Note: the PDK is modified. The flow below ran on IHP SG13G2 with a modified .lib file, in which the cells' delays, pin capacitances and power were randomly rescaled. The results are therefore not those of the original IHP SG13G2. The other PDK files (.lef, .gds, wire RC) are unchanged.

`src/rtl/braille_quiz_ctrl.sv`:
```
// Quiz-mode sequencer for the Braille trainer: picks LFSR targets, grades loaded answers, keeps score.
// Define QUIZ_TIMEOUT_EN to add a per-round response window that grades a silent learner as wrong.
module braille_quiz_ctrl #(
    parameter int         ROUNDS         = 10,
    parameter int         FB_CYCLES      = 25_000_000,
    parameter int         TIMEOUT_CYCLES = 250_000_000,
    parameter logic [7:0] LFSR_SEED      = 8'hA5
) (
    input  logic       Clk,
    input  logic       Rst,
    input  logic       Start_Pulse,
    input  logic       Load_Pulse,
    input  logic [3:0] Sw_Alphabet,
    output logic [3:0] Target,
    output logic       Disp_Enable,
    output logic       Result_Valid,
    output logic       Correct,
    output logic [3:0] Score,
    output logic [3:0] Round,
    output logic       Done
);

    localparam logic [2:0] S_IDLE  = 3'd0;
    localparam logic [2:0] S_PICK  = 3'd1;
    localparam logic [2:0] S_SHOW  = 3'd2;
    localparam logic [2:0] S_CHECK = 3'd3;
    localparam logic [2:0] S_FB    = 3'd4;
    localparam logic [2:0] S_DONE  = 3'd5;

    localparam int         FBW      = (FB_CYCLES > 1) ? $clog2(FB_CYCLES) : 1;
    localparam logic [3:0] ROUNDS_L = 4'(ROUNDS);

    if (ROUNDS < 1 || ROUNDS > 15 || FB_CYCLES < 1 || TIMEOUT_CYCLES < 1 || LFSR_SEED == 8'h00)
    begin : g_bad_param
        $error("braille_quiz_ctrl: illegal parameter value");
    end

    logic [2:0]     state_q, state_d;
    logic [7:0]     lfsr_q, lfsr_d;
    logic [3:0]     target_q, target_d;
    logic [3:0]     ans_q, ans_d;
    logic           ans_ok_q, ans_ok_d;
    logic           correct_q, correct_d;
    logic [3:0]     score_q, score_d;
    logic [3:0]     round_q, round_d;
    logic [FBW-1:0] fb_cnt_q, fb_cnt_d;
    logic [3:0]     cand_raw, cand;

`ifdef QUIZ_TIMEOUT_EN
    localparam int TOW = (TIMEOUT_CYCLES > 1) ? $clog2(TIMEOUT_CYCLES) : 1;
    logic [TOW-1:0] to_cnt_q, to_cnt_d;
`endif

    // Fold 10..15 down onto 4..9, then step past the previous target so rounds never repeat.
    always_comb begin
        cand_raw = (lfsr_q[3:0] > 4'd9) ? lfsr_q[3:0] - 4'd6 : lfsr_q[3:0];
        cand     = cand_raw;
        if (cand_raw == target_q)
            cand = (cand_raw == 4'd9) ? 4'd0 : cand_raw + 4'd1;
    end

    always_comb begin
        state_d   = state_q;
        lfsr_d    = {lfsr_q[6:0], lfsr_q[7] ^ lfsr_q[5] ^ lfsr_q[4] ^ lfsr_q[3]};
        target_d  = target_q;
        ans_d     = ans_q;
        ans_ok_d  = ans_ok_q;
        correct_d = correct_q;
        score_d   = score_q;
        round_d   = round_q;
        fb_cnt_d  = fb_cnt_q;
`ifdef QUIZ_TIMEOUT_EN
        to_cnt_d  = to_cnt_q;
`endif
        case (state_q)
            S_IDLE, S_DONE: begin
                if (Start_Pulse) begin
                    state_d = S_PICK;
                    score_d = 4'd0;
                    round_d = 4'd0;
                end
            end
            S_PICK: begin
                target_d = cand;
                state_d  = S_SHOW;
`ifdef QUIZ_TIMEOUT_EN
                to_cnt_d = '0;
`endif
            end
            S_SHOW: begin
                if (Load_Pulse) begin
                    ans_d    = Sw_Alphabet;
                    ans_ok_d = 1'b1;
                    state_d  = S_CHECK;
                end
`ifdef QUIZ_TIMEOUT_EN
                else if (to_cnt_q == TOW'(TIMEOUT_CYCLES - 1)) begin
                    ans_ok_d = 1'b0;
                    state_d  = S_CHECK;
                end else begin
                    to_cnt_d = to_cnt_q + 1'b1;
                end
`endif
            end
            S_CHECK: begin
                correct_d = ans_ok_q && (ans_q <= 4'd9) && (ans_q == target_q);
                score_d   = score_q + 4'(correct_d);
                round_d   = round_q + 4'd1;
                fb_cnt_d  = '0;
                state_d   = S_FB;
            end
            S_FB: begin
                if (fb_cnt_q == FBW'(FB_CYCLES - 1))
                    state_d = (round_q < ROUNDS_L) ? S_PICK : S_DONE;
                else
                    fb_cnt_d = fb_cnt_q + 1'b1;
            end
            default: state_d = S_IDLE;
        endcase
    end

    always_ff @(posedge Clk or negedge Rst) begin
        if (!Rst) begin
            state_q   <= S_IDLE;
            lfsr_q    <= LFSR_SEED;
            target_q  <= 4'd0;
            ans_q     <= 4'd0;
            ans_ok_q  <= 1'b0;
            correct_q <= 1'b0;
            score_q   <= 4'd0;
            round_q   <= 4'd0;
            fb_cnt_q  <= '0;
`ifdef QUIZ_TIMEOUT_EN
            to_cnt_q  <= '0;
`endif
        end else begin
            state_q   <= state_d;
            lfsr_q    <= lfsr_d;
            target_q  <= target_d;
            ans_q     <= ans_d;
            ans_ok_q  <= ans_ok_d;
            correct_q <= correct_d;
            score_q   <= score_d;
            round_q   <= round_d;
            fb_cnt_q  <= fb_cnt_d;
`ifdef QUIZ_TIMEOUT_EN
            to_cnt_q  <= to_cnt_d;
`endif
        end
    end

    assign Target       = target_q;
    assign Disp_Enable  = (state_q == S_SHOW) || (state_q == S_FB);
    assign Result_Valid = (state_q == S_FB);
    assign Correct      = correct_q;
    assign Score        = score_q;
    assign Round        = round_q;
    assign Done         = (state_q == S_DONE);

endmodule

```
`config.mk`:
```
export PLATFORM = ihp-sg13g2
export DESIGN_NAME = braille_quiz_ctrl
export DESIGN_NICKNAME = d
export VERILOG_FILES = /design/src/rtl/braille_quiz_ctrl.sv
export SDC_FILE = /design/constraint.sdc
export NUM_CORES = 1
export LEC_CHECK = 0
export ABC_AREA = 1
export BUFFER_PORTS_ARGS = -buffer_cell sg13g2_buf_4
export CAP_MARGIN = 0
export CORE_MARGIN = 22
export CORE_UTILIZATION = 40
export DETAILED_ROUTE_END_ITERATION = 7
export GPL_TIMING_DRIVEN = 0
export LIB_FILES = /design/modified/sg13g2_stdcell_typ_1p20V_25C.lib
export PLACE_DENSITY = 0.6
export SLEW_MARGIN = 20
export SYNTH_ARGS = -nofsm -noshare
export SYNTH_HDL_FRONTEND = slang
export SYNTH_SLANG_ARGS = --single-unit
```
`constraint.sdc`:
```
create_clock -name Clk -period 1.5 [get_ports Clk]
set_input_delay 0.15 -clock Clk [delete_from_list [all_inputs] [get_ports Clk]]
set_output_delay 0.15 -clock Clk [all_outputs]
set_load 0.02 [all_outputs]
```
`ihp-sg13g2_excerpts/config.mk`:
```
# Some lines of ihp-sg13g2/config.mk
# A value set with ?= is a default, which the design's own settings replace.
export DONT_USE_CELLS += \
sg13g2_lgcp_1 \
sg13g2_sighold \
sg13g2_slgcp_1 \
sg13g2_dfrbp_2
export IO_PLACER_V ?= Metal2
export IO_PLACER_H ?= Metal3
export CORE_MARGIN ?= 17.5
export PLACE_DENSITY ?= 0.65
export MIN_ROUTING_LAYER    ?= Metal2
export MAX_ROUTING_LAYER    ?= Metal5
```
`ihp-sg13g2_excerpts/tech.lef`:
```
# Some lines of ihp-sg13g2/lef/sg13g2_tech.lef
LAYER Metal2
  TYPE ROUTING ;
  DIRECTION VERTICAL ;
  PITCH 0.48 ;
  WIDTH 0.20 ;
END Metal2
LAYER Metal3
  TYPE ROUTING ;
  DIRECTION HORIZONTAL ;
  PITCH 0.42 ;
  WIDTH 0.20 ;
END Metal3
LAYER Metal4
  TYPE ROUTING ;
  DIRECTION VERTICAL ;
  PITCH 0.48 ;
  WIDTH 0.20 ;
END Metal4
LAYER Metal5
  TYPE ROUTING ;
  DIRECTION HORIZONTAL ;
  PITCH 0.42 ;
  WIDTH 0.20 ;
END Metal5
# Some lines of ihp-sg13g2/lef/sg13g2_stdcell.lef
SITE CoreSite
  CLASS CORE ;
  SIZE 0.48 BY 3.78 ;
END CoreSite
```
`ihp-sg13g2_excerpts/setRC.tcl`:
```
# Some lines of ihp-sg13g2/setRC.tcl
# Resistance in kohm and capacitance in pF, per um of wire. Final timing uses extracted values instead.
set_layer_rc -layer Metal2 -resistance 2.53519E-03 -capacitance 1.69121E-04
set_layer_rc -layer Metal3 -resistance 1.54329E-03 -capacitance 1.82832E-04
set_layer_rc -layer Metal4 -resistance 6.31424E-04 -capacitance 1.66454E-04
set_layer_rc -layer Metal5 -resistance 6.84051E-04 -capacitance 8.57431E-05
set_wire_rc -signal -resistance 2.07259E-03 -capacitance 1.73072E-04
set_wire_rc -clock -resistance 2.48603E-03 -capacitance 1.44812E-04
```
`ihp-sg13g2_excerpts/modified/cells.lib`:
```
/* Modified .lib (not the original IHP SG13G2 values) */
/* Excerpt of the modified library that the flow read. It holds, for a selection of cell families,
   the type with the most instances after synthesis of run 1. Some cells of the worst setup path
   after synthesis of run 1 are included. Delay tables are given for some arcs of that path, cut to
   the rows and columns near its slews and loads. The other tables are samples, cut to their first
   index points. Other cells, attributes and tables are omitted. */
/* /design/modified/sg13g2_stdcell_typ_1p20V_25C.lib (modified) */
library (sg13g2_stdcell_typ_1p20V_25C) {
  delay_model : table_lookup;
  capacitive_load_unit (1,pf);
  leakage_power_unit : "1pW";
  time_unit : "1ns";
  voltage_unit : "1V";
  nom_voltage : 1.2;
  power_lut_template (POWER_7x7ds1) {
    variable_1 : input_transition_time;
    variable_2 : total_output_net_capacitance;
  }
  lu_table_template (TIMING_DELAY_7x7ds1) {
    variable_1 : input_net_transition;
    variable_2 : total_output_net_capacitance;
  }
  power_lut_template (passive_POWER_7x1ds1) {
    variable_1 : input_transition_time;
  }
  cell (sg13g2_a21oi_1) {
    area : 9.072;
    cell_leakage_power : 209.493;
    pin (Y) {
      direction : "output";
      function : "!((A1*A2)+B1)";
      timing () {
        related_pin : "A1";
        timing_sense : negative_unate;
        timing_type : combinational;
        cell_rise (TIMING_DELAY_7x7ds1) {
          index_1 ("0.0186, 0.0966, 0.174");
          index_2 ("0.001, 0.0234, 0.039");
          values ( \
            "0.0314298, 0.119731, 0.180053", \
            "0.048674, 0.141479, 0.202085", \
            "0.0581135, 0.159763, 0.22114" \
          );
        }
      }
    }
    pin (A1) {
      direction : "input";
      capacitance : 0.002381;
    }
    pin (A2) {
      direction : "input";
      capacitance : 0.0024091;
    }
    pin (B1) {
      direction : "input";
      capacitance : 0.00227385;
    }
  }
  cell (sg13g2_and2_1) {
    area : 9.072;
    cell_leakage_power : 169.26;
    pin (X) {
      direction : "output";
      function : "(A*B)";
      timing () {
        related_pin : "A";
        timing_sense : positive_unate;
        timing_type : combinational;
        cell_rise (TIMING_DELAY_7x7ds1) {
          index_1 ("0.0186, 0.0966, 0.174");
          index_2 ("0.001, 0.0234");
          values ( \
            "0.0437563, 0.0891541", \
            "0.0650016, 0.111042", \
            "0.0789433, 0.125529" \
          );
        }
      }
    }
    pin (A) {
      direction : "input";
      capacitance : 0.0022883;
    }
    pin (B) {
      direction : "input";
      capacitance : 0.00228251;
    }
  }
  cell (sg13g2_buf_2) {
    area : 9.072;
    cell_leakage_power : 172.468;
    pin (X) {
      direction : "output";
      function : "A";
      timing () {
        related_pin : "A";
        timing_sense : positive_unate;
        timing_type : combinational;
        cell_rise (TIMING_DELAY_7x7ds1) {
          index_1 ("0.0186, 0.0966");
          index_2 ("0.001, 0.0468, 0.078");
          values ( \
            "0.0291555, 0.065625, 0.0883828", \
            "0.0486244, 0.085656, 0.108389" \
          );
        }
      }
    }
    pin (A) {
      direction : "input";
      capacitance : 0.00251449;
    }
  }
  cell (sg13g2_dfrbpq_1) {
    area : 48.9888;
    cell_leakage_power : 464.57;
    pin (Q) {
      direction : "output";
      function : "IQ";
      timing () {
        related_pin : "CLK";
        timing_sense : non_unate;
        timing_type : rising_edge;
        cell_rise (TIMING_DELAY_7x7ds1) {
          index_1 ("0.0186, 0.0966, 0.174");
          index_2 ("0.001, 0.0234");
          values ( \
            "0.0812822, 0.115209", \
            "0.100819, 0.135045", \
            "0.114167, 0.14833" \
          );
        }
      }
    }
    pin (CLK) {
      direction : "input";
      capacitance : 0.00243732;
      internal_power () {
        rise_power (passive_POWER_7x1ds1) {
          index_1 ("0.0186, 0.0966");
          values ( \
            "0.0140294, 0.0135388" \
          );
        }
      }
    }
    pin (D) {
      direction : "input";
      capacitance : 0.00124927;
    }
    pin (RESET_B) {
      direction : "input";
      capacitance : 0.00447626;
    }
    ff (IQ,IQN) {
      clear : "RESET_B'";
      clocked_on : "CLK";
      next_state : "D";
    }
  }
  cell (sg13g2_inv_1) {
    area : 5.4432;
    cell_leakage_power : 61.1131;
    pin (Y) {
      direction : "output";
      function : "!(A)";
      internal_power () {
        related_pin : "A";
        rise_power (POWER_7x7ds1) {
          index_1 ("0.0186, 0.0966, 0.174");
          index_2 ("0.001, 0.0234");
          values ( \
            "0.0013969, 0.00179633", \
            "0.00139649, 0.00157398", \
            "0.00156529, 0.00152274" \
          );
        }
      }
    }
    pin (A) {
      direction : "input";
      capacitance : 0.00232263;
    }
  }
  cell (sg13g2_inv_2) {
    area : 7.2576;
    pin (Y) {
      direction : "output";
      function : "!(A)";
      timing () {
        related_pin : "A";
        timing_sense : negative_unate;
        timing_type : combinational;
        cell_rise (TIMING_DELAY_7x7ds1) {
          index_1 ("0.0186, 0.0966");
          index_2 ("0.001, 0.0468, 0.078");
          values ( \
            "0.0171665, 0.08093, 0.122447", \
            "0.032317, 0.121647, 0.164829" \
          );
        }
      }
    }
    pin (A) {
      direction : "input";
      capacitance : 0.00459665;
    }
  }
  cell (sg13g2_mux2_1) {
    area : 18.144;
    cell_leakage_power : 315.314;
    pin (X) {
      direction : "output";
      function : "(!S*A0)+(S*A1)";
      timing () {
        related_pin : "A0";
        timing_sense : positive_unate;
        timing_type : combinational;
        cell_rise (TIMING_DELAY_7x7ds1) {
          index_1 ("0.0186, 0.0966, 0.174");
          index_2 ("0.001, 0.0234");
          values ( \
            "0.0489904, 0.092782", \
            "0.0710123, 0.11501", \
            "0.0859981, 0.13055" \
          );
        }
      }
    }
    pin (A0) {
      direction : "input";
      capacitance : 0.00266933;
    }
    pin (A1) {
      direction : "input";
      capacitance : 0.00276923;
    }
    pin (S) {
      direction : "input";
      capacitance : 0.0048483;
    }
  }
  cell (sg13g2_nand2_1) {
    area : 7.2576;
    cell_leakage_power : 90.1826;
    pin (Y) {
      direction : "output";
      function : "!(A*B)";
      internal_power () {
        related_pin : "B";
        rise_power (POWER_7x7ds1) {
          index_1 ("0.0186, 0.0966, 0.174");
          index_2 ("0.001, 0.0234");
          values ( \
            "0.00191815, 0.00206323", \
            "0.00176814, 0.00192937", \
            "0.00188254, 0.00186873" \
          );
        }
      }
    }
    pin (A) {
      direction : "input";
      capacitance : 0.00242418;
    }
    pin (B) {
      direction : "input";
      capacitance : 0.00250162;
    }
  }
  cell (sg13g2_nand2b_1) {
    area : 9.072;
    pin (Y) {
      direction : "output";
      function : "!(!A_N*B)";
      timing () {
        related_pin : "B";
        timing_sense : negative_unate;
        timing_type : combinational;
        cell_rise (TIMING_DELAY_7x7ds1) {
          index_1 ("0.0186, 0.0966");
          index_2 ("0.001, 0.0234");
          values ( \
            "0.0138631, 0.0479582", \
            "0.0277398, 0.0709288" \
          );
        }
      }
    }
    pin (A_N) {
      direction : "input";
      capacitance : 0.00188343;
    }
    pin (B) {
      direction : "input";
      capacitance : 0.00254131;
    }
  }
  cell (sg13g2_nand4_1) {
    area : 10.8864;
    pin (Y) {
      direction : "output";
      function : "!(A*B*C*D)";
      timing () {
        related_pin : "A";
        timing_sense : negative_unate;
        timing_type : combinational;
        cell_fall (TIMING_DELAY_7x7ds1) {
          index_1 ("0.0186, 0.0966");
          index_2 ("0.001, 0.0234");
          values ( \
            "0.0302854, 0.125191", \
            "0.0441404, 0.142836" \
          );
        }
      }
    }
    pin (A) {
      direction : "input";
      capacitance : 0.00241167;
    }
    pin (B) {
      direction : "input";
      capacitance : 0.00252869;
    }
    pin (C) {
      direction : "input";
      capacitance : 0.00254442;
    }
    pin (D) {
      direction : "input";
      capacitance : 0.00251945;
    }
  }
  cell (sg13g2_nor2_1) {
    area : 7.2576;
    cell_leakage_power : 89.5574;
    pin (Y) {
      direction : "output";
      function : "!(A+B)";
      timing () {
        related_pin : "A";
        timing_sense : negative_unate;
        timing_type : combinational;
        cell_rise (TIMING_DELAY_7x7ds1) {
          index_1 ("0.0186, 0.0966");
          index_2 ("0.001, 0.0234");
          values ( \
            "0.0377531, 0.155625", \
            "0.0590495, 0.183636" \
          );
        }
      }
    }
    pin (A) {
      direction : "input";
      capacitance : 0.0031319;
    }
    pin (B) {
      direction : "input";
      capacitance : 0.00300663;
    }
  }
  cell (sg13g2_o21ai_1) {
    area : 9.072;
    cell_leakage_power : 189.96;
    pin (Y) {
      direction : "output";
      function : "!((A1+A2)*B1)";
      timing () {
        related_pin : "A1";
        timing_sense : negative_unate;
        timing_type : combinational;
        cell_rise (TIMING_DELAY_7x7ds1) {
          index_1 ("0.0186, 0.0966, 0.174");
          index_2 ("0.001, 0.0234, 0.039");
          values ( \
            "0.0414417, 0.138649, 0.20521", \
            "0.0591159, 0.15874, 0.225477", \
            "0.0706081, 0.175934, 0.242915" \
          );
        }
      }
    }
    pin (A1) {
      direction : "input";
      capacitance : 0.00273096;
    }
    pin (A2) {
      direction : "input";
      capacitance : 0.00270589;
    }
    pin (B1) {
      direction : "input";
      capacitance : 0.0025998;
    }
  }
  cell (sg13g2_xnor2_1) {
    area : 14.5152;
    cell_leakage_power : 222.034;
    pin (Y) {
      direction : "output";
      function : "!(A^B)";
      timing () {
        related_pin : "A";
        timing_sense : non_unate;
        timing_type : combinational;
        cell_rise (TIMING_DELAY_7x7ds1) {
          index_1 ("0.0186, 0.0966, 0.174");
          index_2 ("0.001, 0.0234");
          values ( \
            "0.041341, 0.141675", \
            "0.0622727, 0.166123", \
            "0.0752759, 0.187239" \
          );
        }
      }
    }
    pin (A) {
      direction : "input";
      capacitance : 0.00657749;
    }
    pin (B) {
      direction : "input";
      capacitance : 0.00595332;
    }
  }
}
```
# results with the modified .lib
Word level (Yosys, flattened, before mapping). Index checks and enable logic that the tools add are counted.

Flip-flop bits (word level): 54. Output and inout bits: 16.

Add/sub/neg operators: 5. Order comparisons: 3. Equal/unequal tests: 13. Muxes and demuxes: 13. Bitwise operators: 3. Reductions and logical operators: 11.

Operator list (number): 25-bit case mux with 2 select lines (1); 25-bit by 1-bit adder with 25-bit output, second input constant (1); 25-bit == test, second input constant (1); 25-bit 2-to-1 mux (1); 4-bit 2-to-1 mux (4); 4-bit case mux with 2 select lines (2); 3-bit case mux with 5 select lines (1); 3-bit 2-to-1 mux (4); 4-bit by 1-bit adder with 4-bit output, second input constant (2); 4-bit == test (2); 3-bit by 2-bit == test with 1-bit output, second input constant (2); 3-bit == test, second input constant (2); 2-bit != test, second input constant (3); 2-bit AND reduction (3); 4-bit by 1-bit adder with 4-bit output (1); 4-bit == test, second input constant (1); 4-bit greater-than comparator, second input constant (1); 4-bit <= comparator, second input constant (1); 4-bit < comparator, second input constant (1); 2-bit nonzero test (2); 4-bit by 3-bit subtractor with 4-bit output, second input constant (1); 3-bit by 1-bit == test with 1-bit output, second input constant (1); 3-bit logical NOT (1); 3-bit AND reduction (1); other kinds (5) (8).

Depth between registers and ports, before layout. Gate-level depths: netlist of run 1.

Depth in word-level cells: 5. Mapped depth: 14. Gate-level depth less buffers: 13.

Worst setup path after synthesis of run 1. No wires, ideal clock.

Path type: flip-flop to flip-flop. Start point: reg fb_cnt_q[2]. End point: reg fb_cnt_q[24]. Setup time: 0.059 ns. Arrival: 0.596 ns. Path slack: 0.845 ns. Stages on the path, launching flop included: 13. Path buffers: 0. Cell sequence: dfrbpq_1 -> nand3_1 -> inv_2 -> nand3_1 -> inv_2 -> nand4_1 -> inv_2 -> nand4_1 -> inv_2 -> nand3_1 -> nand2b_1 -> nand3_1 -> inv_2.

Word-level cells in the longest chain between the ends: 3. Elaborated cells between the ends (all ways): 6. Classes of those cells: add/sub (1); eq/ne (2); mux (2); reduce/logical (1).

Ends and longest elaborated chain: start: declaration (RTL line 46) `logic [FBW-1:0] fb_cnt_q, fb_cnt_d;`; start signal: assignment (RTL line 145) `fb_cnt_q <= fb_cnt_d;`; 25-bit by 1-bit adder with 25-bit output / 25-bit == test (equally long branches) (RTL line 116, 113); 25-bit 2-to-1 mux / 2-bit != test (equally long branches); 25-bit case mux with 2 select lines / 2-bit AND reduction (equally long branches).

Parallel ways exist; a longest one is shown, timed or not. The select of a mux whose other input is x is not followed. A chain may end at the register's enable or synchronous reset.

Final worst setup path of run 1.
Start point: reg state_q[0]. End point: reg fb_cnt_q[10].

Word-level cells in the longest chain between the ends: 3. Elaborated cells between the ends (all ways): 6. Classes of those cells: eq/ne (3); mux (1); reduce/logical (2).

Ends and longest elaborated chain: start: declaration (RTL line 38) `logic [2:0] state_q, state_d;`; start signal: assignment (RTL line 137) `state_q <= state_d;`; 3-bit == test / 3-bit by 2-bit == test with 1-bit output (equally long branches) (RTL line 75) `case (state_q)`; 2-bit != test (no line) / 2-bit nonzero test (equally long branches); 2-bit AND reduction (no line).

Parallel ways exist; a longest one is shown, timed or not.

The excerpt's cells in the synthesized netlist of run 1.
Instances and area: nand2_1 (number 66, area of all instances 479.0 sq um); inv_1 (number 64, area of all instances 348.4 sq um); dfrbpq_1 (number 54, area of all instances 2645.4 sq um); o21ai_1 (number 33, area of all instances 299.4 sq um); nand2b_1 (number 15, area of all instances 136.1 sq um); a21oi_1 (number 12, area of all instances 108.9 sq um); nand4_1 (number 11, area of all instances 119.8 sq um); nor2_1 (number 10, area of all instances 72.6 sq um); inv_2 (number 9, area of all instances 65.3 sq um); mux2_1 (number 5, area of all instances 90.7 sq um); xnor2_1 (number 3, area of all instances 43.5 sq um); buf_2 (number 3, area of all instances 27.2 sq um); and2_1 (number 2, area of all instances 18.1 sq um); other types (10) (number 59, area of all instances 596.9 sq um); total (number 346, area of all instances 5051.3 sq um).

Cell delays on the worst setup path before layout of run 1. No wires, ideal clock.

Path type: flip-flop to flip-flop. Clock arrival at the launching flip-flop: 0.0000 ns.

Arcs: dfrbpq_1 (timing arc CLK to Q, edge in and out rise to rise, input slew 0.0000 ns, load 0.0105 pF, cell delay 0.0909 ns, output arrival 0.0909 ns); nand3_1 (timing arc A to Y, edge in and out rise to fall, input slew 0.0278 ns, load 0.0074 pF, cell delay 0.0459 ns, output arrival 0.1368 ns); inv_2 (timing arc A to Y, edge in and out fall to rise, input slew 0.0456 ns, load 0.0049 pF, cell delay 0.0286 ns, output arrival 0.1654 ns); nand3_1 (timing arc A to Y, edge in and out rise to fall, input slew 0.0218 ns, load 0.0072 pF, cell delay 0.0438 ns, output arrival 0.2092 ns); inv_2 (timing arc A to Y, edge in and out fall to rise, input slew 0.0442 ns, load 0.0131 pF, cell delay 0.0412 ns, output arrival 0.2503 ns); nand4_1 (timing arc D to Y, edge in and out rise to fall, input slew 0.0367 ns, load 0.0123 pF, cell delay 0.0948 ns, output arrival 0.3451 ns); inv_2 (timing arc A to Y, edge in and out fall to rise, input slew 0.0896 ns, load 0.0024 pF, cell delay 0.0337 ns, output arrival 0.3788 ns); nand4_1 (timing arc A to Y, edge in and out rise to fall, input slew 0.0254 ns, load 0.0119 pF, cell delay 0.0777 ns, output arrival 0.4566 ns); inv_2 (timing arc A to Y, edge in and out fall to rise, input slew 0.0872 ns, load 0.0049 pF, cell delay 0.0378 ns, output arrival 0.4944 ns); nand3_1 (timing arc A to Y, edge in and out rise to fall, input slew 0.0294 ns, load 0.0024 pF, cell delay 0.0298 ns, output arrival 0.5242 ns); nand2b_1 (timing arc B to Y, edge in and out fall to rise, input slew 0.0250 ns, load 0.0024 pF, cell delay 0.0173 ns, output arrival 0.5415 ns); nand3_1 (timing arc A to Y, edge in and out rise to fall, input slew 0.0136 ns, load 0.0045 pF, cell delay 0.0337 ns, output arrival 0.5752 ns); inv_2 (timing arc A to Y, edge in and out fall to rise, input slew 0.0340 ns, load 0.0012 pF, cell delay 0.0205 ns, output arrival 0.5957 ns).

Arrival: 0.5957 ns. Data required time: 1.4411 ns. Path slack: 0.8454 ns.

# results with the modified .lib
==> flow_summary.yaml, run 1 <==
power_and_ir_drop:
  peakVddDrop_mv: 10.9
  totalPowerFinal_mw: 4.48
  power.density_mw_per_mm2: 797
  p_leak_nw: 578
detailed_routing:
  drt-metal2-wl_um: 4390
  dr.pass1.iters: 4
  post_drt_wl_per_cell_um: 21.5
  drtIter0Drc: 76
  antenna_left: 0
  vias_per_cell: 5.81
  drc: 0
  routed_wl_um: 8450
  wl_metal3_um: 3960
  wl_metal4_um: 96
  vias: 2284
setup_path:
  crit_buf_inv: 6
  reg2reg_from: "state_q[0]"
  required_ns: 1.54
  slowest_stage: "dfrbpq_1"
  critPathLaunchType: "flop"
  r2r-end: "fb_cnt_q[10]"
  crit_chain: "inv_1 -> nand3_1 -> inv_2 -> nand2_1 -> nand2_2 -> buf_2 -> buf_1 -> buf_2 -> buf_1 -> nand2_1 -> a221oi_1"
  crit_type: "flop to flop"
  cp-end-kind: "flop"
  reg2reg_depth: 11
  crit_path_max_fanout: 8
  cpPeakStageDelay_ns: 0.11
  path_delay_family: "buffers and inverters"
  worstPathArrival_ns: 0.95
  reg2reg_slack_ns: 0.59
synth:
  syn_avg_cell_area_um2: 14.6
  synth_top_area_share_pct: 52.4
  syn_inst: 346
  synth_most_common_cell: "nand2_1"
  synth_area_mm2: 0.00505
  synth_area_leaders: "dfrbpq_1, nand2_1, inv_1, nand3_1, o21ai_1"
  synthDistinctLibCells: 23
  synth_nets: 354
  yosysSeqAreaShare_pct: 52.4
  ys_ff_latch: 54
  synth_flop_cell: "dfrbpq_1"
  synth_common_cells: "nand2_1, inv_1, dfrbpq_1"
  yosysTopAreaCell: "dfrbpq_1"
  ys_warn_count: 1
placement:
  dp_slack_ns: 0.587
  dp.cells: 382
  gp_congestion: 0.502
  placed_area_mm2: 0.00548
  post-dp-hpwl_um: 6540
  port_buffers: 23
floorplanning:
  die-area_mm2: 0.0245
  initial_core_util_pct: 41.2
  rows: 29
  die_w_um: 156
  tap_cells: 0
  die_h_um: 156
  core-area_mm2: 0.0123
  io_pins: 24
sta:
  rsz0062_at_grt: "false"
  finalSetupViolCount: 0
  period_share_pct: 60.9
  hold_viol_final: 0
  skew_ns: 0.00401
  drv_fanout: 0
  slew-limit-headroom_pct: 94.0
  setup_slack_ns: 0.587
  worst_pin_slew_ns: 0.149
  fmax_mhz: 1090
  layout_min_cycle_time_ns: 0.913
  hold_slack_ns: 0.119
  setup_tns_ns: 0
  maxSlewViolCount: 0
min_path:
  min_path_type: "flop to flop"
  hold_start: "lfsr_q[6]"
  worstHoldPathCells: 1
  min_to: "lfsr_q[7]"
layout:
  fill_cells: 752
  nets: 401
  finalNonFillerCells: 393
  layout-drive-gt1-share_pct: 12.5
  antennaDiodeCount: 0
  area_growth_pct: 11.4
  fin_area_mm2: 0.00563
  final_core_util_pct: 45.9
clock_network:
  cts_resized: 0
  cts_tree: "built"
  clkSinkCount: 54
  clock_latency_ns: 0.11
  cts_max_level: 3
  path_clk_slew_ns: 0.02
  postCtsHoldBufs: 0
  cts_setup_buffers: 0
  numCtsBuffers: 9
  cts_max_path_buffers: 2
  cts_root_buf: "buf_4"
global_routing:
  antenna_found_initial: 0
  grt_max_degree: 9
  grt_pass1_wl_um: 13800
  grt_pass1_vias: 2315
  grt.overflow.total: 0
  grt_usage_pct: 4.96
flow_run:
  drv_cap: 0
status:
  outcome: "finished, final reports clean"
## final cells by class
class	count	area [um^2]	share of cell area, %
flip-flops and latches	54	2650	47.0
multi-input cells	215	1960	34.8
repair buffers	36	428	7.61
inverters	73	414	7.35
clock buffers	11	149	2.64
plain buffers	4	34.5	0.613
## worst max path at each step
stage | depth (start not counted) | from | endpoint | slack (ns)
finish | 11 | state_q[0] | fb_cnt_q[10] | 0.59
floorplan | 12 | fb_cnt_q[2] | fb_cnt_q[24] | 0.85
global route | 11 | state_q[1] | fb_cnt_q[10] | 0.50
detailed placement | 11 | state_q[0] | fb_cnt_q[8] | 0.59
global placement | 9 | state_q[0] | fb_cnt_q[10] | 0.71
CTS | 11 | state_q[0] | fb_cnt_q[8] | 0.58
## state kept, by name (all words and copies together), names as in the netlist
register / flops
Target: 4
state_q: 3
Correct: 1
lfsr_q: 8
Score: 4
Round: 4
ans_q: 4
fb_cnt_q: 25
ans_ok_q: 1
## report_power, final
group | internal (mW) | switching (mW) | total (mW)
Clock | 0.286 | 0.288 | 0.575
Combinational | 0.448 | 0.495 | 0.943
Sequential | 2.84 | 0.127 | 2.97
Total | 3.57 | 0.911 | 4.48
## layer usage
metal	vias to the layer above	track usage, %	share of wire, %
Metal1	1256	-	-
Metal2	1007	11.6	52
Metal3	21	8.57	47
Metal4	0	0	1.1
Metal5	-	0	0
## placed cells by master (no fill, tap or decap)
master / n
a21oi_1: 12
nand2b_1: 15
nand4_1: 11
nor3_1: 7
mux2_1: 5
o21ai_1: 33
nor2b_2: 1
nand2_2: 2
nand3b_1: 3
dfrbpq_1: 54
nor2b_1: 1
nand3_1: 35
buf_4: 32
a21o_1: 2
inv_2: 9
nand2_1: 66
and2_1: 2
xnor2_1: 3
xor2_1: 3
buf_2: 5
inv_1: 64
nor2_1: 10
a221oi_1: 4
buf_1: 14
## kinds of logic (layout without fill, tap and decap cells)
| group | after synthesis | count (layout) | synth area share (%) |
|---|---|---|---|
| simple gates | 153 | 153 | 25.5 |
| compound gates | 51 | 51 | 9.73 |
| xor+xnor | 6 | 6 | 1.72 |
| mux | 5 | 5 | 1.80 |
| buf+inv | 77 | 124 | 8.87 |
| flops | 54 | 54 | 52.4 |
No activity file was read; power rests on OpenSTA's default activity.
==> run 2: changes to the inputs <==
- clock period: 1.5 -> 0.9 ns (I/O delays scaled with it)
# results with the modified .lib
==> run 2 against run 1 <==
  * Register-to-register slack got worse by 0.52 ns
  * Hold slack got worse by 0.035 ns
  * Non-clock buffer count is 1 higher
  * Routed wire length is 0.86% higher
  * First-iteration DRC count up 18%
  * Die area did not move
  * Highest routed layer unchanged
  * Critical path depth stayed put
  * Setup slack worse by 0.52 ns
  * Critical endpoint unchanged
  * Sequential share of layout area shrank 0.18 points
  * Combinational power is 70% higher
  * Critical path type unchanged
  * Maximum frequency rose by 9.7%
==> flow_summary.yaml, run 2 (synthesized netlist as in run 1, its figures left out) <==
min_path:
  worstHoldPathCells: 2
  min_path_type: "primary input to flop"
  min_to: "ans_q[2]"
  hold_start: "Sw_Alphabet[2]"
setup_path:
  critPathLaunchType: "flop"
  r2r-end: "fb_cnt_q[10]"
  reg2reg_depth: 11
  crit_type: "flop to flop"
  crit_path_max_fanout: 8
  required_ns: 0.94
  reg2reg_slack_ns: 0.07
  worstPathArrival_ns: 0.87
  reg2reg_from: "state_q[0]"
  cp-end-kind: "flop"
detailed_routing:
  post_drt_wl_per_cell_um: 21.6
  dr.pass1.iters: 4
  vias_per_cell: 5.81
  drtIter0Drc: 90
  drc: 0
  antenna_left: 0
  vias: 2289
  routed_wl_um: 8530
placement:
  placed_area_mm2: 0.00548
  gp_congestion: 0.502
  post-dp-hpwl_um: 6540
  port_buffers: 23
  dp_slack_ns: -0.0129
clock_network:
  cts_tree: "built"
  cts_max_level: 3
  clock_latency_ns: 0.11
  numCtsBuffers: 9
  path_clk_slew_ns: 0.03
  cts_max_path_buffers: 2
  clkSinkCount: 54
  postCtsHoldBufs: 0
  cts_root_buf: "buf_4"
layout:
  antennaDiodeCount: 0
  layout-drive-gt1-share_pct: 12.9
  mostFrequentLayoutCell: "nand2_1"
  largest_reg_flops: 25
  nets: 402
  fin_area_mm2: 0.00565
  final_core_util_pct: 46.1
  area_growth_pct: 11.9
  top_regs: "fb_cnt_q: 25 flops, lfsr_q: 8 flops"
  largest_register: "fb_cnt_q"
  final_cell_mix: "nand2_1, inv_1, dfrbpq_1"
global_routing:
  grt_max_degree: 9
  grt.overflow.total: 0
  antenna_found_initial: 0
  grt_pass1_wl_um: 13900
  grt_usage_pct: 4.99
  grt_pass1_vias: 2323
flow_run:
  drv_cap: 0
power_and_ir_drop:
  peakVddDrop_mv: 18.6
  power.density_mw_per_mm2: 1330
  totalPowerFinal_mw: 7.49
  p_leak_nw: 577
sta:
  skew_ns: 0.00383
  rsz0062_at_grt: "true"
  drv_fanout: 0
  setup_slack_ns: 0.0673
  maxSlewViolCount: 0
  hold_viol_final: 0
  period_share_pct: 92.5
  fmax_mhz: 1200
  finalSetupViolCount: 0
  slew-limit-headroom_pct: 94.0
  worst_pin_slew_ns: 0.149
  layout_min_cycle_time_ns: 0.833
floorplanning:
  io_pins: 24
  core-area_mm2: 0.0123
  die-area_mm2: 0.0245
  initial_core_util_pct: 41.2
  die_h_um: 156
  rows: 29
  die_w_um: 156
  tap_cells: 0
status:
  outcome: "finished, final reports clean"
==> run 2: cell types whose count changed in the layout (fill, tap and decap cells not counted), sizes merged <==
cell  before  now
buf       51   52
==> run 2: how the worst max path moves through the flow <==
stage | startpoint | endpoint | slack, ns
finish | state_q[0] | fb_cnt_q[10] | 0.07
global placement | state_q[0] | fb_cnt_q[10] | 0.11
global route | state_q[1] | fb_cnt_q[10] | -0.004
detailed placement | state_q[0] | fb_cnt_q[8] | -0.01
CTS | state_q[0] | fb_cnt_q[8] | 0.03
floorplan | fb_cnt_q[2] | fb_cnt_q[24] | 0.25
==> run 2: area by class of cell <==
type,count,area (um^2)
Inverter,73,417
Multi-Input combinational cell,215,1960
Timing Repair Buffer,37,443
Buffer,4,34.5
Fill cell,752,6610
Clock buffer,11,149
Sequential cell,54,2650
==> run 2: through the flow <==
stage	hold slack, ns	std cells	setup TNS, ns
after floorplan	0.110	346	0
after global placement	0.116	369	0
after detailed placement	0.118	382	-0.0252
after CTS	0.0768	394	0
after global routing	0.0720	394	-0.00396
final	0.0845	394	0
==> run 2: worst max-delay path, stage by stage (launching register included) <==
cell	delay, ns
dfrbpq_1	0.11
inv_1	0.07
nand3_1	0.08
inv_4	0.06
nand2_2	0.05
nand2_2	0.04
buf_2	0.04
buf_1	0.08
buf_2	0.06
buf_1	0.08
nand2_1	0.03
a221oi_1	0.07
==> run 2: where the power goes <==
group	switching, mW	internal (mW)
clock	0.479	0.476
combinational	0.831	0.764
sequential	0.214	4.73
==> run 2: per-layer routing <==
layer / GRT usage, % / wire length [um]
Metal2: 11.7 / 4470
Metal3: 8.60 / 4000
Metal4: 0 / 52
Metal5: 0 / 0
==> run 2: what timing repair did <==
item | 4_1_cts | 5_1_grt
pin swaps | 0 | 1
setup buffers | 1 | 0
setup endpoints to repair | 2 | 5
resized for setup | 0 | 4
==> run 3: changes to the inputs <==
- MAX_ROUTING_LAYER: default -> Metal4
# results with the modified .lib
==> run 3 against run 2 <==
  * Count of clock-buffer cells in the layout did not move
  * Sequential power about the same
  * Final area did not move
  * Via count fell by 0.57%
  * Register-to-register slack about the same
  * Sequential share of layout area is the same
  * Non-clock buffer count unchanged
  * Sequential cell count unchanged
  * Total power barely moved
  * Cell count did not move
  * Maximum frequency grew 0.65%
  * Critical endpoint unchanged
  * Largest cell class unchanged
==> flow_summary.yaml, run 3 (synthesized netlist as in run 1, its figures left out) <==
sta:
  fmax_mhz: 1210
  worst_pin_slew_ns: 0.149
  maxSlewViolCount: 0
  drv_fanout: 0
  period_share_pct: 91.9
  slew-limit-headroom_pct: 94.0
  finalSetupViolCount: 0
  setup_tns_ns: 0
  hold_slack_ns: 0.0850
  skew_ns: 0.00416
  setup_slack_ns: 0.0727
  layout_min_cycle_time_ns: 0.827
  hold_viol_final: 0
  rsz0062_at_grt: "true"
layout:
  antennaDiodeCount: 0
  largest_reg_flops: 25
  nets: 402
  layout-drive-gt1-share_pct: 12.9
  top_regs: "fb_cnt_q: 25 flops, lfsr_q: 8 flops"
  mostFrequentLayoutCell: "nand2_1"
  fill_cells: 752
  area_growth_pct: 11.9
  largest_register: "fb_cnt_q"
  finalNonFillerCells: 394
  final_cell_mix: "nand2_1, inv_1, dfrbpq_1"
clock_network:
  clock_latency_ns: 0.11
  cts_max_level: 3
  clkSinkCount: 54
  cts_tree: "built"
  numCtsBuffers: 9
  path_clk_slew_ns: 0.03
  cts_root_buf: "buf_4"
  cts_max_path_buffers: 2
global_routing:
  antenna_found_initial: 0
  grt_usage_pct: 6.95
  grt.overflow.total: 0
  grt_max_degree: 9
  grt_pass1_vias: 2337
  grt_pass1_wl_um: 13900
power_and_ir_drop:
  p_leak_nw: 577
  peakVddDrop_mv: 18.5
  totalPowerFinal_mw: 7.49
  power.density_mw_per_mm2: 1330
setup_path:
  crit_path_max_fanout: 8
  required_ns: 0.94
  crit_type: "flop to flop"
  cp-end-kind: "flop"
  worstPathArrival_ns: 0.87
  critPathLaunchType: "flop"
floorplanning:
  die_h_um: 156
  tap_cells: 0
  initial_core_util_pct: 41.2
  die_w_um: 156
  core-area_mm2: 0.0123
  rows: 29
  io_pins: 24
  die-area_mm2: 0.0245
placement:
  dp_slack_ns: -0.0129
  gp_congestion: 0.620
  dp.cells: 382
  post-dp-hpwl_um: 6540
  port_buffers: 23
detailed_routing:
  drt-metal2-wl_um: 4480
  vias_per_cell: 5.78
  drtIter0Drc: 79
  wl_metal4_um: 81
  drc: 0
  post_drt_wl_per_cell_um: 21.7
  antenna_left: 0
  wl_metal3_um: 3970
  vias: 2276
  highest_layer: "Metal4"
  dr.pass1.iters: 4
  routed_wl_um: 8530
status:
  outcome: "finished, final reports clean"
min_path:
  min_path_type: "primary input to flop"
flow_run:
  drv_cap: 0
run 3: cell counts in the layout (fill, tap and decap cells not counted):
Identical to the previous run, type by type.
run 3: critical path, cell delays in order, from the launching register on:
cell and delay, ns:
dfrbpq_1 0.11, inv_1 0.07, nand3_1 0.08, inv_4 0.05, nand2_2 0.05, nand2_2 0.04
buf_2 0.04, buf_1 0.08, buf_2 0.06, buf_1 0.08, nand2_1 0.03, a221oi_1 0.07
run 3: timing repair:
item                                    4_1_cts  5_1_grt
hold buffers                                  0        0
endpoints found under the setup margin        2        5
pin swaps                                     0        1
gates resized for setup                       0        4
setup buffers                                 1        0
run 3: per-stage QoR:
step	utilization, %	instance area, um^2
6_report	46.1	5650
3_3_place_gp	43.9	5390
2_1_floorplan	-	5050
4_1_cts	46.0	5640
3_5_place_dp	44.7	5480
5_1_grt	46.1	5650
run 3: cell type report:
cell class | count | area (um^2) | share of cell area [%]
Sequential cell | 54 | 2650 | 46.8
Buffer | 4 | 34.5 | 0.610
Clock buffer | 11 | 149 | 2.63
Inverter | 73 | 417 | 7.39
Timing Repair Buffer | 37 | 443 | 7.84
Multi-Input combinational cell | 215 | 1960 | 34.7
run 3: metal layers:
layer / vias up / global-route usage [%]
Metal2: 1000 / 11.8
Metal3: 21 / 8.58
Metal4: 0 / 0
Metal1: 1255 / -
Metal5: - / -
run 3: where the power goes:
group | internal (mW) | switching, mW | total (mW)
Combinational | 0.764 | 0.829 | 1.59
Sequential | 4.73 | 0.213 | 4.94
Clock | 0.476 | 0.480 | 0.956
Total | 5.97 | 1.52 | 7.49
run 3: path summary, 6_finish.rpt:
kind | from | endpoint | slack (ns) | cells past startpoint
worst min register to register | lfsr_q[6] | lfsr_q[7] | 0.12 | 1
max in group asynchronous | Rst | fb_cnt_q[10] | 0.61 | 3
worst max-delay path | state_q[0] | fb_cnt_q[10] | 0.07 | 11
worst max register to register | state_q[0] | fb_cnt_q[10] | 0.07 | 11
min in group asynchronous | Rst | fb_cnt_q[14] | 0.14 | 2
worst min-delay path | Sw_Alphabet[2] | ans_q[2] | 0.09 | 2
